### config.mk
export PLATFORM = asap7
export DESIGN_NAME = uart_tx_scheduler
export DESIGN_NICKNAME = d
export VERILOG_FILES = /design/src/rtl/uart_ctrl_pkg.sv /design/src/rtl/rr_arbiter.sv /design/src/rtl/uart_tx_scheduler.sv
export SDC_FILE = /design/constraint.sdc
export NUM_CORES = 1
export LEC_CHECK = 0
export ABC_AREA = 1
export BUFFER_PORTS_ARGS = -buffer_cell BUFx2_ASAP7_75t_R
export CORE_ASPECT_RATIO = 0.7
export CORE_MARGIN = 0.5
export CORE_UTILIZATION = 51
export CORNER = BC
export CTS_CLUSTER_DIAMETER = 5
export DETAILED_ROUTE_END_ITERATION = 10
export GPL_TIMING_DRIVEN = 1
export HOLD_SLACK_MARGIN = 10.0
export PLACE_DENSITY = 0.9
export SLEW_MARGIN = 40
export SYNTH_ARGS = -nofsm -noshare
export SYNTH_HDL_FRONTEND = slang
export SYNTH_SLANG_ARGS = --single-unit
### constraint.sdc
# times in ps, capacitances in fF
create_clock -name clk -period 253 [get_ports clk]
set_clock_uncertainty 20 [all_clocks]
set_input_delay 25.3 -clock clk [delete_from_list [all_inputs] [get_ports clk]]
set_output_delay 25.3 -clock clk [all_outputs]
set_load 1 [all_outputs]
### src/rtl/uart_ctrl_pkg.sv
// Shared UART register map, status bit positions and transmit-scheduler state encoding.
package uart_ctrl_pkg;

    localparam logic [2:0]  UART_TX_ADDR   = 3'd0;
    localparam logic [2:0]  UART_STAT_ADDR = 3'd1;
    localparam int unsigned STAT_BUSY_BIT  = 0;
    localparam int unsigned IDX_W          = 3;

    typedef enum logic [2:0] {
        ST_IDLE,
        ST_POLL,
        ST_RDWAIT,
        ST_CHECK,
        ST_WRITE,
        ST_SETTLE
    } tx_state_e;

endpackage

### src/rtl/rr_arbiter.sv
// Combinational round-robin arbiter: the first requester at or after ptr (cyclically) wins.
module rr_arbiter
    import uart_ctrl_pkg::*;
#(
    parameter int unsigned N = 4
) (
    input  logic [N-1:0]     req,
    input  logic [IDX_W-1:0] ptr,
    output logic [N-1:0]     gnt,
    output logic [IDX_W-1:0] gnt_idx,
    output logic             any
);

    localparam int unsigned SUM_W = IDX_W + 1;

    // ptr < N and off < N, so a single conditional subtract is enough for the wrap.
    function automatic logic [IDX_W-1:0] wrap_add(input logic [IDX_W-1:0] a,
                                                   input logic [IDX_W-1:0] off);
        logic [SUM_W-1:0] sum;
        sum = {1'b0, a} + {1'b0, off};
        if (sum >= SUM_W'(N)) begin
            sum = sum - SUM_W'(N);
        end
        return sum[IDX_W-1:0];
    endfunction

    logic [IDX_W-1:0] idx;

    // Scan from the farthest offset down so the nearest valid requester is assigned last.
    always_comb begin
        gnt     = '0;
        gnt_idx = '0;
        any     = 1'b0;
        idx     = '0;
        for (int k = N - 1; k >= 0; k--) begin
            idx = wrap_add(ptr, IDX_W'(k));
            for (int i = 0; i < N; i++) begin
                if ((IDX_W'(i) == idx) && req[i]) begin
                    gnt     = '0;
                    gnt[i]  = 1'b1;
                    gnt_idx = idx;
                    any     = 1'b1;
                end
            end
        end
    end

endmodule

### src/rtl/uart_tx_scheduler.sv
// Round-robin byte scheduler: grants one source, polls UART status until idle,
// then issues a single TX data write. Bus outputs are registered.
module uart_tx_scheduler
    import uart_ctrl_pkg::*;
#(
    parameter int unsigned N_REQ     = 4,
    parameter logic [2:0]  TX_ADDR   = UART_TX_ADDR,
    parameter logic [2:0]  STAT_ADDR = UART_STAT_ADDR,
    parameter int unsigned BUSY_BIT  = STAT_BUSY_BIT,
    parameter int unsigned TO_W      = 12
) (
    input  logic               clk,
    input  logic               reset,
    input  logic [N_REQ-1:0]   req_valid,
    input  logic [8*N_REQ-1:0] req_data,
    output logic [N_REQ-1:0]   req_ready,
    output logic               uart_cs,
    output logic               uart_nrw,
    output logic [2:0]         uart_add,
    output logic [7:0]         uart_data_in,
    input  logic [7:0]         uart_data_out,
    output logic               busy,
    output logic [2:0]         grant_id,
    output logic               err_timeout
);

    tx_state_e        state_q, state_d;
    logic [IDX_W-1:0] rr_ptr_q, rr_ptr_d;
    logic [TO_W-1:0]  to_cnt_q, to_cnt_d;
    logic [7:0]       tx_byte_q, tx_byte_d;
    logic [N_REQ-1:0] req_ready_q, req_ready_d;
    logic             cs_q, cs_d;
    logic             nrw_q, nrw_d;
    logic [2:0]       add_q, add_d;
    logic [7:0]       data_in_q, data_in_d;
    logic             busy_q, busy_d;
    logic [2:0]       grant_id_q, grant_id_d;
    logic             err_q, err_d;

    logic [N_REQ-1:0] arb_gnt;
    logic [IDX_W-1:0] arb_idx;
    logic             arb_any;
    logic [7:0]       sel_byte;
    logic             stat_busy;
    logic             unused_stat;

    rr_arbiter #(.N(N_REQ)) u_arb (
        .req     (req_valid),
        .ptr     (rr_ptr_q),
        .gnt     (arb_gnt),
        .gnt_idx (arb_idx),
        .any     (arb_any)
    );

    // Only the busy flag of the status register matters here.
    assign stat_busy   = uart_data_out[BUSY_BIT];
    assign unused_stat = ^uart_data_out;

    always_comb begin
        sel_byte = '0;
        for (int i = 0; i < N_REQ; i++) begin
            if (arb_gnt[i]) begin
                sel_byte = req_data[8*i +: 8];
            end
        end
    end

    // Next-state and next-output logic; outputs reflect the state of the previous cycle.
    always_comb begin
        state_d     = state_q;
        rr_ptr_d    = rr_ptr_q;
        to_cnt_d    = to_cnt_q;
        tx_byte_d   = tx_byte_q;
        req_ready_d = '0;
        cs_d        = 1'b0;
        nrw_d       = 1'b0;
        add_d       = add_q;
        data_in_d   = data_in_q;
        busy_d      = (state_q != ST_IDLE);
        grant_id_d  = grant_id_q;
        err_d       = 1'b0;

        case (state_q)
            ST_IDLE: begin
                if (arb_any) begin
                    req_ready_d = arb_gnt;
                    tx_byte_d   = sel_byte;
                    grant_id_d  = arb_idx;
                    rr_ptr_d    = (arb_idx == IDX_W'(N_REQ - 1)) ? '0 : arb_idx + IDX_W'(1);
                    to_cnt_d    = '0;
                    state_d     = ST_POLL;
                end
            end
            ST_POLL: begin
                cs_d    = 1'b1;
                nrw_d   = 1'b0;
                add_d   = STAT_ADDR;
                state_d = ST_RDWAIT;
            end
            ST_RDWAIT: begin
                state_d = ST_CHECK;
            end
            ST_CHECK: begin
                if (!stat_busy) begin
                    state_d = ST_WRITE;
                end else if (&to_cnt_q) begin
                    err_d   = 1'b1;
                    state_d = ST_IDLE;
                end else begin
                    to_cnt_d = to_cnt_q + TO_W'(1);
                    state_d  = ST_POLL;
                end
            end
            ST_WRITE: begin
                cs_d      = 1'b1;
                nrw_d     = 1'b1;
                add_d     = TX_ADDR;
                data_in_d = tx_byte_q;
                state_d   = ST_SETTLE;
            end
            ST_SETTLE: begin
                state_d = ST_IDLE;
            end
            default: begin
                state_d = ST_IDLE;
            end
        endcase
    end

    always_ff @(posedge clk) begin
        if (reset) begin
            state_q     <= ST_IDLE;
            rr_ptr_q    <= '0;
            to_cnt_q    <= '0;
            tx_byte_q   <= '0;
            req_ready_q <= '0;
            cs_q        <= 1'b0;
            nrw_q       <= 1'b0;
            add_q       <= '0;
            data_in_q   <= '0;
            busy_q      <= 1'b0;
            grant_id_q  <= '0;
            err_q       <= 1'b0;
        end else begin
            state_q     <= state_d;
            rr_ptr_q    <= rr_ptr_d;
            to_cnt_q    <= to_cnt_d;
            tx_byte_q   <= tx_byte_d;
            req_ready_q <= req_ready_d;
            cs_q        <= cs_d;
            nrw_q       <= nrw_d;
            add_q       <= add_d;
            data_in_q   <= data_in_d;
            busy_q      <= busy_d;
            grant_id_q  <= grant_id_d;
            err_q       <= err_d;
        end
    end

    assign req_ready    = req_ready_q;
    assign uart_cs      = cs_q;
    assign uart_nrw     = nrw_q;
    assign uart_add     = add_q;
    assign uart_data_in = data_in_q;
    assign busy         = busy_q;
    assign grant_id     = grant_id_q;
    assign err_timeout  = err_q;

endmodule

==> results.toml, run 1 <==
[logic_synthesis]
yosysWarningCount = 1
netlist.area_leader.share_pct = 29.5
synth-seq-cells = 44
seq_area_frac_synth_pct = 29.5
synthCells = 361
synth_top_area_cell = "DFFHQNx1"
syn_avg_cell_area_um2 = 0.120
syn-cell-area_um2 = 43.5
yosysUniqueCellTypes = 31
ys_top_cells_by_area = "DFFHQNx1 30%, AOI21x1 12%, NAND3x1 7.0%, NOR2x1 6.8%, INVx1 6.2%"

[die]
die_area_um2 = 105
num_rows = 28
core-area_um2 = 82.9
die-width_um = 12.0
initial_utilization_pct = 52.5
die_h_um = 8.73
io_pins = 68

[detailed_routing]
vias_per_cell = 6.71
num_vias = 3963
m4WireLength_um = 117
finalWirelength_mm = 1.19
top_layer = "M7"
antenna_left = 0
wl_per_cell_um = 2.02
m2_length_um = 359
drc = 0
route.m3.wl_um = 623
first_pass_iters = 4
drtIter0Drc = 51

[global_routing]
grt_pass1_vias = 3717
grt_pass1_wl_mm = 1.74
grt_max_degree = 32
grt_usage_pct = 13.1
grt_overflow = 0

[timing]
final_hold_viol_count = 0
setup_slack_ps = -7.93
period_minus_slack_ps = 261
rsz0062_at_grt = "yes"
whs_ps = 11.2
fin_crit_sh_pct = 103
setup_viol = 22
setup_tns_ps = -78.3
drv_slew = 0
slew_headroom_pct = 75.4
timing.fmax_mhz = 3830
worst_pin_slew_ps = 78.9

[setup_path]
r2r_cells = 14
path_cells = "BUFx6f -> NOR2x2 -> NAND2x2 -> INVx2 -> NOR2x2 -> NAND2x2 -> INVx2 -> AND2x4 -> NAND2x2 -> AND3x4 -> INVx6 -> BUFx12f -> NAND3x1 -> AOI21x1"
critical_path_buf_inv_count = 5
cp-start-kind = "flop"
reg2reg_from = "rr_ptr_q[1]$_SDFFE_PP0P_"
crit_path_start = "rr_ptr_q[1]$_SDFFE_PP0P_"
rrSetupSlack_ps = -8
critPathTopFamily = "simple AND/OR/NAND/NOR gates"
crit_path_top_delay_cell = "DFFHQNx1"
max_stage_delay_ps = 42
crit_path_end_kind = "flop"
required_ps = 264
cp_data_arrival_time_ps = 272
crit_type = "reg -> reg"
path_max_fanout = 8
cp_common_cell = "NAND2x2"
r2r_end = "to_cnt_q[6]$_SDFFE_PP0P_"

[min_path]
min-delay-start = "req_data[20]"
hp-class = "in -> reg"
whs_path_depth = 6
holdPathEnd = "tx_byte_q[4]$_SDFFE_PP0P_"

[clock_tree]
cts_buffer_depth = 2
cts_tree = "built"
cts_buffers = 5
path_clk_slew_ps = 23
htree_num_levels = 2
clock_sinks = 44
clockRootBuffer = "BUFx4"
clkLatencyLatePin_ps = 44

[outcome]
violations = "setup timing"
status = "finished, violations left"

[power_and_ir_drop]
total_leakage_power_uw = 0.0375
p_per_area_nw_per_um2 = 26300
ir_worst_vdd_mv = 14.2

[finish]
drive_above_1_share_pct = 46.0
area_growth_pct = 37.2
nNetsFinal = 580
diodes = 0

[placement]
place_congestion = 0.565
port_buffers = 57
place_hpwl_um = 641
place_ws_ps = -5.20

[job]
maxCapViolCount = 0
==> per-stage QoR <==
stage	total power [µW]	cell area, µm²	instances	util, %
floorplan	1100	43.6	363	-
global placement	1230	50.4	488	60.8
detailed placement	1250	50.4	488	60.8
CTS	1450	57.4	577	69.2
global route	1600	59.7	591	72.0
finish	1570	59.7	591	72.0
==> what timing repair did <==
item	in CTS	in global routing
setup buffers	3	14
gates resized for setup	6	16
pin swaps	2	20
endpoints found under the setup margin	17	29
hold buffers	77	0
hold endpoints to repair	28	0
cloned	1	0
==> worst max path at each step <==
stage / cells after the start / to / slack (ps)
after global placement: 12 / req_ready[1]$_SDFF_PP0_ / -1
final: 14 / to_cnt_q[6]$_SDFFE_PP0P_ / -8
after global routing: 14 / tx_byte_q[2]$_SDFFE_PP0P_ / -11
after detailed placement: 11 / to_cnt_q[1]$_SDFFE_PP0P_ / -5
after CTS: 14 / tx_byte_q[2]$_SDFFE_PP0P_ / 0.4
after floorplan: 13 / grant_id[1]$_SDFFE_PP0P_ / 1
==> sequential cells by signal, summed over array words and instances, names as in the netlist <==
signal	count
rr_ptr_q	2
uart_nrw	1
to_cnt_q	12
uart_data_in	8
req_ready	4
busy	1
state_q	3
uart_cs	1
grant_id	2
uart_add	1
err_timeout	1
tx_byte_q	8
==> power by group <==
group          total, µW  switching (µW)  leakage [µW]  internal (µW)
Combinational       1020             579        0.0297            440
Sequential           391            33.2       0.00723            358
Clock                157             101      0.000593           56.7
Total               1570             713        0.0375            855
==> cells in the final DEF (no fill, tap or decap), drive strengths merged <==
cell and instances:
OA21 7, OR2 2, BUF 186, AOI211 1
DFFHQN 44, AOI21 43, AO22 8, AND2 12
INV 73, NAND3 19, AND4 4, NAND2 18
AO21 27, NOR2 44, AND3 16, AO32 1
XOR2 1, OAI21 21, TIELO 3, NOR3 5
==> synth_stat cells, drive strengths merged <==
cell	instances
AOI21	43
DFFHQN	44
OR2	2
OA21	7
TIELO	1
AO32	1
NOR3	5
INV	69
XOR2	1
AND2	12
BUF	18
AND4	4
NAND3	19
NAND2	18
NOR2	44
AND3	16
OAI21	21
AO21	27
AO22	8
AOI211	1
==> per-layer routing <==
| layer | vias up | track usage [%] |
|---|---|---|
| M1 | 1499 | - |
| M2 | 2045 | 26.2 |
| M3 | 319 | 28.5 |
| M4 | 91 | 2.73 |
| M5 | 7 | 5.61 |
| M6 | 2 | 0.128 |
| M7 | - | 0.450 |
==> tightest hold or removal path, delay by kind of cell <==
| kind | cells | cell delay, ps |
|---|---|---|
| buffers and inverters | 4 | 48 |
| AOI/OAI and AO/OA | 2 | 15 |
==> area by class of cell <==
class                           instances  area (µm²)
Timing Repair inverter                  1      0.0875
Inverter                               69        3.25
Multi-Input combinational cell        229        26.4
Timing Repair Buffer                  181        14.6
Fill cell                             339        23.2
Tap cell                               56        1.63
Tie cell                                3       0.131
Sequential cell                        44        12.8
Clock buffer                            5       0.510
Clock inverter                          3       0.277
==> cell families (layout without fill, tap and decap cells) <==
| logic type | count (synthesis) | after routing | synth area share [%] |
|---|---|---|---|
| simple gates | 120 | 120 | 31.0 |
| flops | 44 | 44 | 29.5 |
| other cells | 1 | 3 | 0.101 |
| compound gates | 108 | 108 | 27.3 |
| buf+inv | 87 | 259 | 11.7 |
| xor+xnor | 1 | 1 | 0.369 |
Note: power is estimated with default switching activity, not from simulation.
==> run 2, diff against run 1 <==
==> constraint.sdc (replaced) <==
# times in ps, capacitances in fF
create_clock -name clk -period 253 [get_ports clk]
set_clock_uncertainty 20 [all_clocks]
set_input_delay 12.65 -clock clk [delete_from_list [all_inputs] [get_ports clk]]
set_output_delay 12.65 -clock clk [all_outputs]
set_load 1 [all_outputs]
==> run 2 against run 1 <==
Effect of this change:
- the flow still finishes with violations (setup timing)
- maximum frequency is 0.89% lower
- critical path depth is the same
- count of clock-buffer cells in the layout is the same
- first-iteration DRC count is 45% higher
- combinational power is essentially flat
- largest power group unchanged
==> results.toml, run 2 (synthesis gave the netlist of run 1 again) <==
[outcome]
status = "finished, violations left"
violations = "setup timing"

[global_routing]
grtUsagem4_pct = 3.25
gr-max-usage-layer = "M3"
grt_pass1_vias = 3860
grt_use_m3_pct = 31.5
grt_use_m2_pct = 27.7
grt_max_degree = 32
grt_usage_pct = 14.4
grt_overflow = 0
grt_pass1_wl_mm = 1.89

[placement]
place_ws_ps = -1.68
place_hpwl_um = 629
port_buffers = 57
placed_area_um2 = 50.3
place_congestion = 0.558

[setup_path]
max_stage_delay_ps = 40
required_ps = 269
critPathTopFamily = "simple AND/OR/NAND/NOR gates"
crit_path_top_delay_cell = "DFFHQNx1"
crit_path_end_kind = "flop"
path_depth = 14
path_cells = "BUFx6f -> NOR2x2 -> NAND2x2 -> INVx2 -> NOR2x2 -> NAND2x2 -> INVx2 -> AND2x4 -> NAND2x2 -> AND3x4 -> INVx5 -> BUFx6f -> AO21x1 -> AOI21x1"
critical_path_buf_inv_count = 5
cp_common_cell = "NAND2x2"
path_max_fanout = 7
cp_data_arrival_time_ps = 280
r2r_cells = 14
cp-start-kind = "flop"
crit_type = "reg -> reg"

[finish]
final_common_cell = "BUFx2"
design_area_um2 = 60.9
nFillCells = 316
nNetsFinal = 613
drive_above_1_share_pct = 47.7
final_cell_mix = "182 x BUFx2, 62 x INVx1, 44 x DFFHQNx1, 43 x AOI21x1, 34 x NOR2x1"
final_util_pct = 73.5
top_register = "to_cnt_q"
largest_reg_flops = 12
diodes = 0
area_growth_pct = 40.0

[min_path]
whs_path_depth = 7
hp-class = "in -> reg"

[timing]
fin_crit_sh_pct = 104
period_minus_slack_ps = 263
whs_ps = 10.1
final_hold_viol_count = 0
drv_slew = 0
worst_pin_slew_ps = 74.6
slew_headroom_pct = 76.7
setup_viol = 26
setup_slack_ps = -10.3
rsz0062_at_grt = "yes"
timing.fmax_mhz = 3800

[clock_tree]
cts_buffer_depth = 2
cts_tree = "built"
cts_buffers = 5
clock_sinks = 44
clockRootBuffer = "BUFx4"
path_clk_slew_ps = 23
clkLatencyLatePin_ps = 45
htree_num_levels = 2

[power_and_ir_drop]
ir_worst_vdd_mv = 12.5
p_per_area_nw_per_um2 = 25400
total_leakage_power_uw = 0.0371
total_power_uw = 1540

[die]
die_h_um = 8.73
io_pins = 68
die-width_um = 12.0
die_area_um2 = 105
num_rows = 28
core-area_um2 = 82.9
initial_utilization_pct = 52.5

[detailed_routing]
m4WireLength_um = 143
num_vias = 4300
drc = 0
vias_per_cell = 6.89
route.m3.wl_um = 699
drtIter0Drc = 74
wl_per_cell_um = 2.18
m2_length_um = 404
finalWirelength_mm = 1.36
antenna_left = 0
first_pass_iters = 4

[job]
maxCapViolCount = 0
## run 2: cell type report
type | count | area (µm²) | area share [%]
Timing Repair Buffer | 215 | 16.7 | 27.4
Inverter | 69 | 3.19 | 5.25
Clock inverter | 3 | 0.277 | 0.455
Multi-Input combinational cell | 229 | 25.6 | 42.1
Tap cell | 56 | 1.63 | 2.68
Clock buffer | 5 | 0.510 | 0.838
Tie cell | 3 | 0.131 | 0.216
Sequential cell | 44 | 12.8 | 21.1
## run 2: stage by stage
step	TNS (ps)	std cells
floorplan	0	363
global placement	0	485
detailed placement	-7.63	485
CTS	0	597
global route	-274	624
finish	-165	624
## run 2: what timing repair did
action,CTS,global route
resized for setup,0,6
pin swaps,0,8
setup buffers,1,5
setup endpoints to repair,3,29
hold buffers,103,22
hold endpoints to repair,43,8
## run 2: report_power, final
group | internal [µW] | switching (µW) | total [µW] | leakage, µW
clock network | 56.7 | 104 | 161 | 0.000593
registers | 358 | 34.9 | 393 | 0.00718
logic | 420 | 570 | 989 | 0.0293
total | 835 | 709 | 1540 | 0.0371
## run 2: final timing paths
| path | start | end | slack, ps |
|---|---|---|---|
| max | rr_ptr_q[0]$_SDFFE_PP0P_ | tx_byte_q[5]$_SDFFE_PP0P_ | -10 |
| min | req_data[20] | tx_byte_q[4]$_SDFFE_PP0P_ | 10 |
| min reg2reg | uart_data_in[7]$_SDFFE_PP0P_ | uart_data_in[7]$_SDFFE_PP0P_ | 17 |
| max reg2reg | rr_ptr_q[0]$_SDFFE_PP0P_ | tx_byte_q[5]$_SDFFE_PP0P_ | -10 |
## run 2: per-layer routing
metal	up-vias	part of all wire, %
M4	111	11
M6	0	0
M5	2	8.0
M2	2205	30
M1	1570	-
M3	412	51
M7	-	0
## run 2: worst min-delay path: stages
cell and delay (ps):
BUFx2 10, BUFx2 12, BUFx2 12, BUFx2 12
BUFx2 13, AOI21x1 8, AOI21x1 7
==> run 3, diff against run 2 <==
- SYNTH_HIERARCHICAL: unset -> 1
- SYNTH_MINIMUM_KEEP_SIZE: unset -> 0
==> run 3 against run 2 <==
Effect of this change:
- sequential power is essentially flat
- global-route usage grew 1.3 points
- non-clock buffer count grew 7
- final cell count grew 4.5%
- synthesized cell count grew 5.3%
- the run still ends with setup timing unresolved
- maximum frequency shrank 6.7%
- cell area grew 3.2%
- critical path depth grew 1
- die area shrank 2.0%
- via count grew 1.1%
- core utilization grew 3.1 points
- register-to-register slack lost 19 ps
==> results.toml, run 3 <==
[logic_synthesis]
synthCells = 380
yosysUniqueCellTypes = 34
post-synth-top-count-cell = "INVx1"
synthFlopType = "DFFHQNx1"
async_flop_share_pct = 0
synth-seq-cells = 46
yosys-top-cells-count = "85 x INVx1, 49 x NAND2x1, 46 x DFFHQNx1"
netlist.area_leader.share_pct = 31.5
seq_area_frac_synth_pct = 31.5
synth_top_area_cell = "DFFHQNx1"
syn_avg_cell_area_um2 = 0.112
ys_top_cells_by_area = "DFFHQNx1 32%, NAND2x1 10%, AOI21x1 9.0%, INVx1 8.7%, OAI21x1 5.8%"
syn-cell-area_um2 = 42.5
yosysWarningCount = 33

[setup_path]
r2r_end = "to_cnt_q[1]$_SDFFE_PP0P_"
r2r_cells = 15
max_stage_delay_ps = 38
cp_data_arrival_time_ps = 295
path_max_fanout = 8
crit_type = "reg -> reg"
crit_path_top_delay_cell = "DFFHQNx1"
critPathTopFamily = "simple AND/OR/NAND/NOR gates"
cp-start-kind = "flop"
critical_path_buf_inv_count = 4
required_ps = 265
rrSetupSlack_ps = -29
cp_common_cell = "NAND2x1"
crit_path_start = "rr_ptr_q[1]$_SDFFE_PP0P_"
crit_path_end_kind = "flop"
path_cells = "INVx1 -> BUFx6f -> INVx6 -> NAND2x2 -> NOR2x2 -> NOR2x2 -> AND2x4 -> NAND2x1 -> OR4x1 -> NAND2x1 -> NAND2x1 -> OAI21x1 -> BUFx3 -> NAND2x2 -> AOI21x1"
reg2reg_from = "rr_ptr_q[1]$_SDFFE_PP0P_"

[clock_tree]
cts_buffers = 5
htree_num_levels = 2
cts_tree = "built"
clock_sinks = 46
clkLatencyLatePin_ps = 44
path_clk_slew_ps = 22
clockRootBuffer = "BUFx4"
cts_buffer_depth = 2

[timing]
timing.fmax_mhz = 3540
setup_slack_ps = -29.2
period_minus_slack_ps = 282
fin_crit_sh_pct = 112
drv_slew = 0
setup_viol = 29
whs_ps = 11.0
rsz0062_at_grt = "yes"
final_hold_viol_count = 0
worst_pin_slew_ps = 118
slew_headroom_pct = 63.2

[finish]
final_common_cell = "BUFx2"
multi_input_comb_area_um2 = 24.8
final_util_pct = 76.5
final_cell_mix = "166 x BUFx2, 82 x INVx1, 47 x BUFx3, 46 x DFFHQNx1, 39 x NAND2x1"
largest_reg_flops = 12
drive_above_1_share_pct = 49.8
top_register = "to_cnt_q"
nNetsFinal = 641
nFillCells = 334
layout.area.seq_um2 = 13.4
area_growth_pct = 47.6
diodes = 0

[min_path]
min-delay-start = "req_data[18]"
hp-class = "in -> reg"
whs_path_depth = 8
holdPathEnd = "tx_byte_q[2]$_SDFFE_PP0P_"

[die]
num_rows = 28
die_area_um2 = 103
die_h_um = 8.64
die-width_um = 11.9
initial_utilization_pct = 51.8
io_pins = 68
core-area_um2 = 82.1

[global_routing]
grt_max_degree = 22
grt_pass1_wl_mm = 1.99
grt_overflow = 0
grt_usage_pct = 15.7
grt_pass1_vias = 4260

[power_and_ir_drop]
ir_worst_vdd_mv = 12.3
total_leakage_power_uw = 0.0408
p_per_area_nw_per_um2 = 24900
power.share.switching_pct = 41.0
p_clk_share_pct = 14.7
switchingPower_uw = 642
power_frac_seq_pct = 24.9
p_int_uw = 923
comb_power_share_pct = 60.4

[detailed_routing]
antenna_left = 0
wl_per_cell_um = 2.06
first_pass_iters = 4
num_vias = 4347
drtIter0Drc = 36
vias_per_cell = 6.67
drc = 0
finalWirelength_mm = 1.34

[outcome]
status = "finished, violations left"
violations = "setup timing"

[placement]
place_congestion = 0.564
place_hpwl_um = 695
port_buffers = 58

[job]
maxCapViolCount = 0
## run 3: logic make-up after synthesis
group	after synthesis	synth area share [%]
buffers and inverters	104	12.4
other	2	0.206
and+or+nand+nor	119	26.5
AOI/OAI and AO/OA	106	28.2
xor gates and xnor gates	3	1.13
DFF	46	31.5
## run 3: area by class of cell
class	instances	area share, %
Multi-Input combinational cell	229	39.5
Timing Repair Buffer	222	27.9
Sequential cell	46	21.4
Inverter	88	6.41
Tap cell	56	2.60
Clock buffer	7	1.88
Tie cell	3	0.209
Clock inverter	1	0.163
## run 3: stage by stage
| stage | instance area [µm²] | instances | worst slack, ps | TNS, ps | total power (µW) |
|---|---|---|---|---|---|
| finish | 62.8 | 652 | -29.2 | -615 | 1560 |
| global route | 62.8 | 652 | -31.2 | -670 | 1590 |
| CTS | 61.4 | 639 | -16.4 | -280 | 1460 |
| detailed placement | 51.9 | 521 | -18.4 | -385 | 1180 |
| global placement | 51.9 | 521 | -11.8 | -238 | 1160 |
| floorplan | 43.5 | 381 | -14.9 | -237 | 975 |
## run 3: tightest hold or removal path, cell delays in order
cell	delay, ps
BUFx2	11
BUFx2	12
BUFx2	12
INVx1	5
BUFx2	12
NAND2x1	6
AOI21x1	10
OAI21x1	7
## run 3: repair_timing
item                                    4_1_cts  5_1_grt
endpoints found under the setup margin       24       30
resized for setup                             1        8
setup buffers                                 3       11
hold endpoints to repair                     31        1
hold buffers                                107        1
gates cloned                                  0        1
pin swaps                                     1        7
## run 3: worst max-delay path by stage
stage                                      to  slack (ps)  cells past startpoint
finish               to_cnt_q[1]$_SDFFE_PP0P_         -29                     15
global route         to_cnt_q[1]$_SDFFE_PP0P_         -31                     15
CTS                 to_cnt_q[10]$_SDFFE_PP0P_         -16                     13
detailed placement   to_cnt_q[1]$_SDFFE_PP0P_         -18                     15
global placement    tx_byte_q[2]$_SDFFE_PP0P_         -12                     15
floorplan            to_cnt_q[0]$_SDFFE_PP0P_         -15                     12
## run 3: per-layer routing
| layer | track usage, % | routed length, µm | up-vias |
|---|---|---|---|
| M6 | 0 | 0 | 0 |
| M3 | 35.7 | 736 | 342 |
| M5 | 7.42 | 93 | 0 |
| M1 | - | - | 1627 |
| M4 | 3.16 | 120 | 94 |
| M2 | 29.1 | 391 | 2284 |
| M7 | 0 | 0 | - |
## run 3: power groups by stage
stage / sequential, µW / clock (µW) / combinational [µW]
floorplan: 394 / 0 / 582
global placement: 397 / 0 / 766
detailed placement: 398 / 0 / 779
CTS: 387 / 226 / 842
global route: 391 / 235 / 959
finish: 390 / 231 / 944
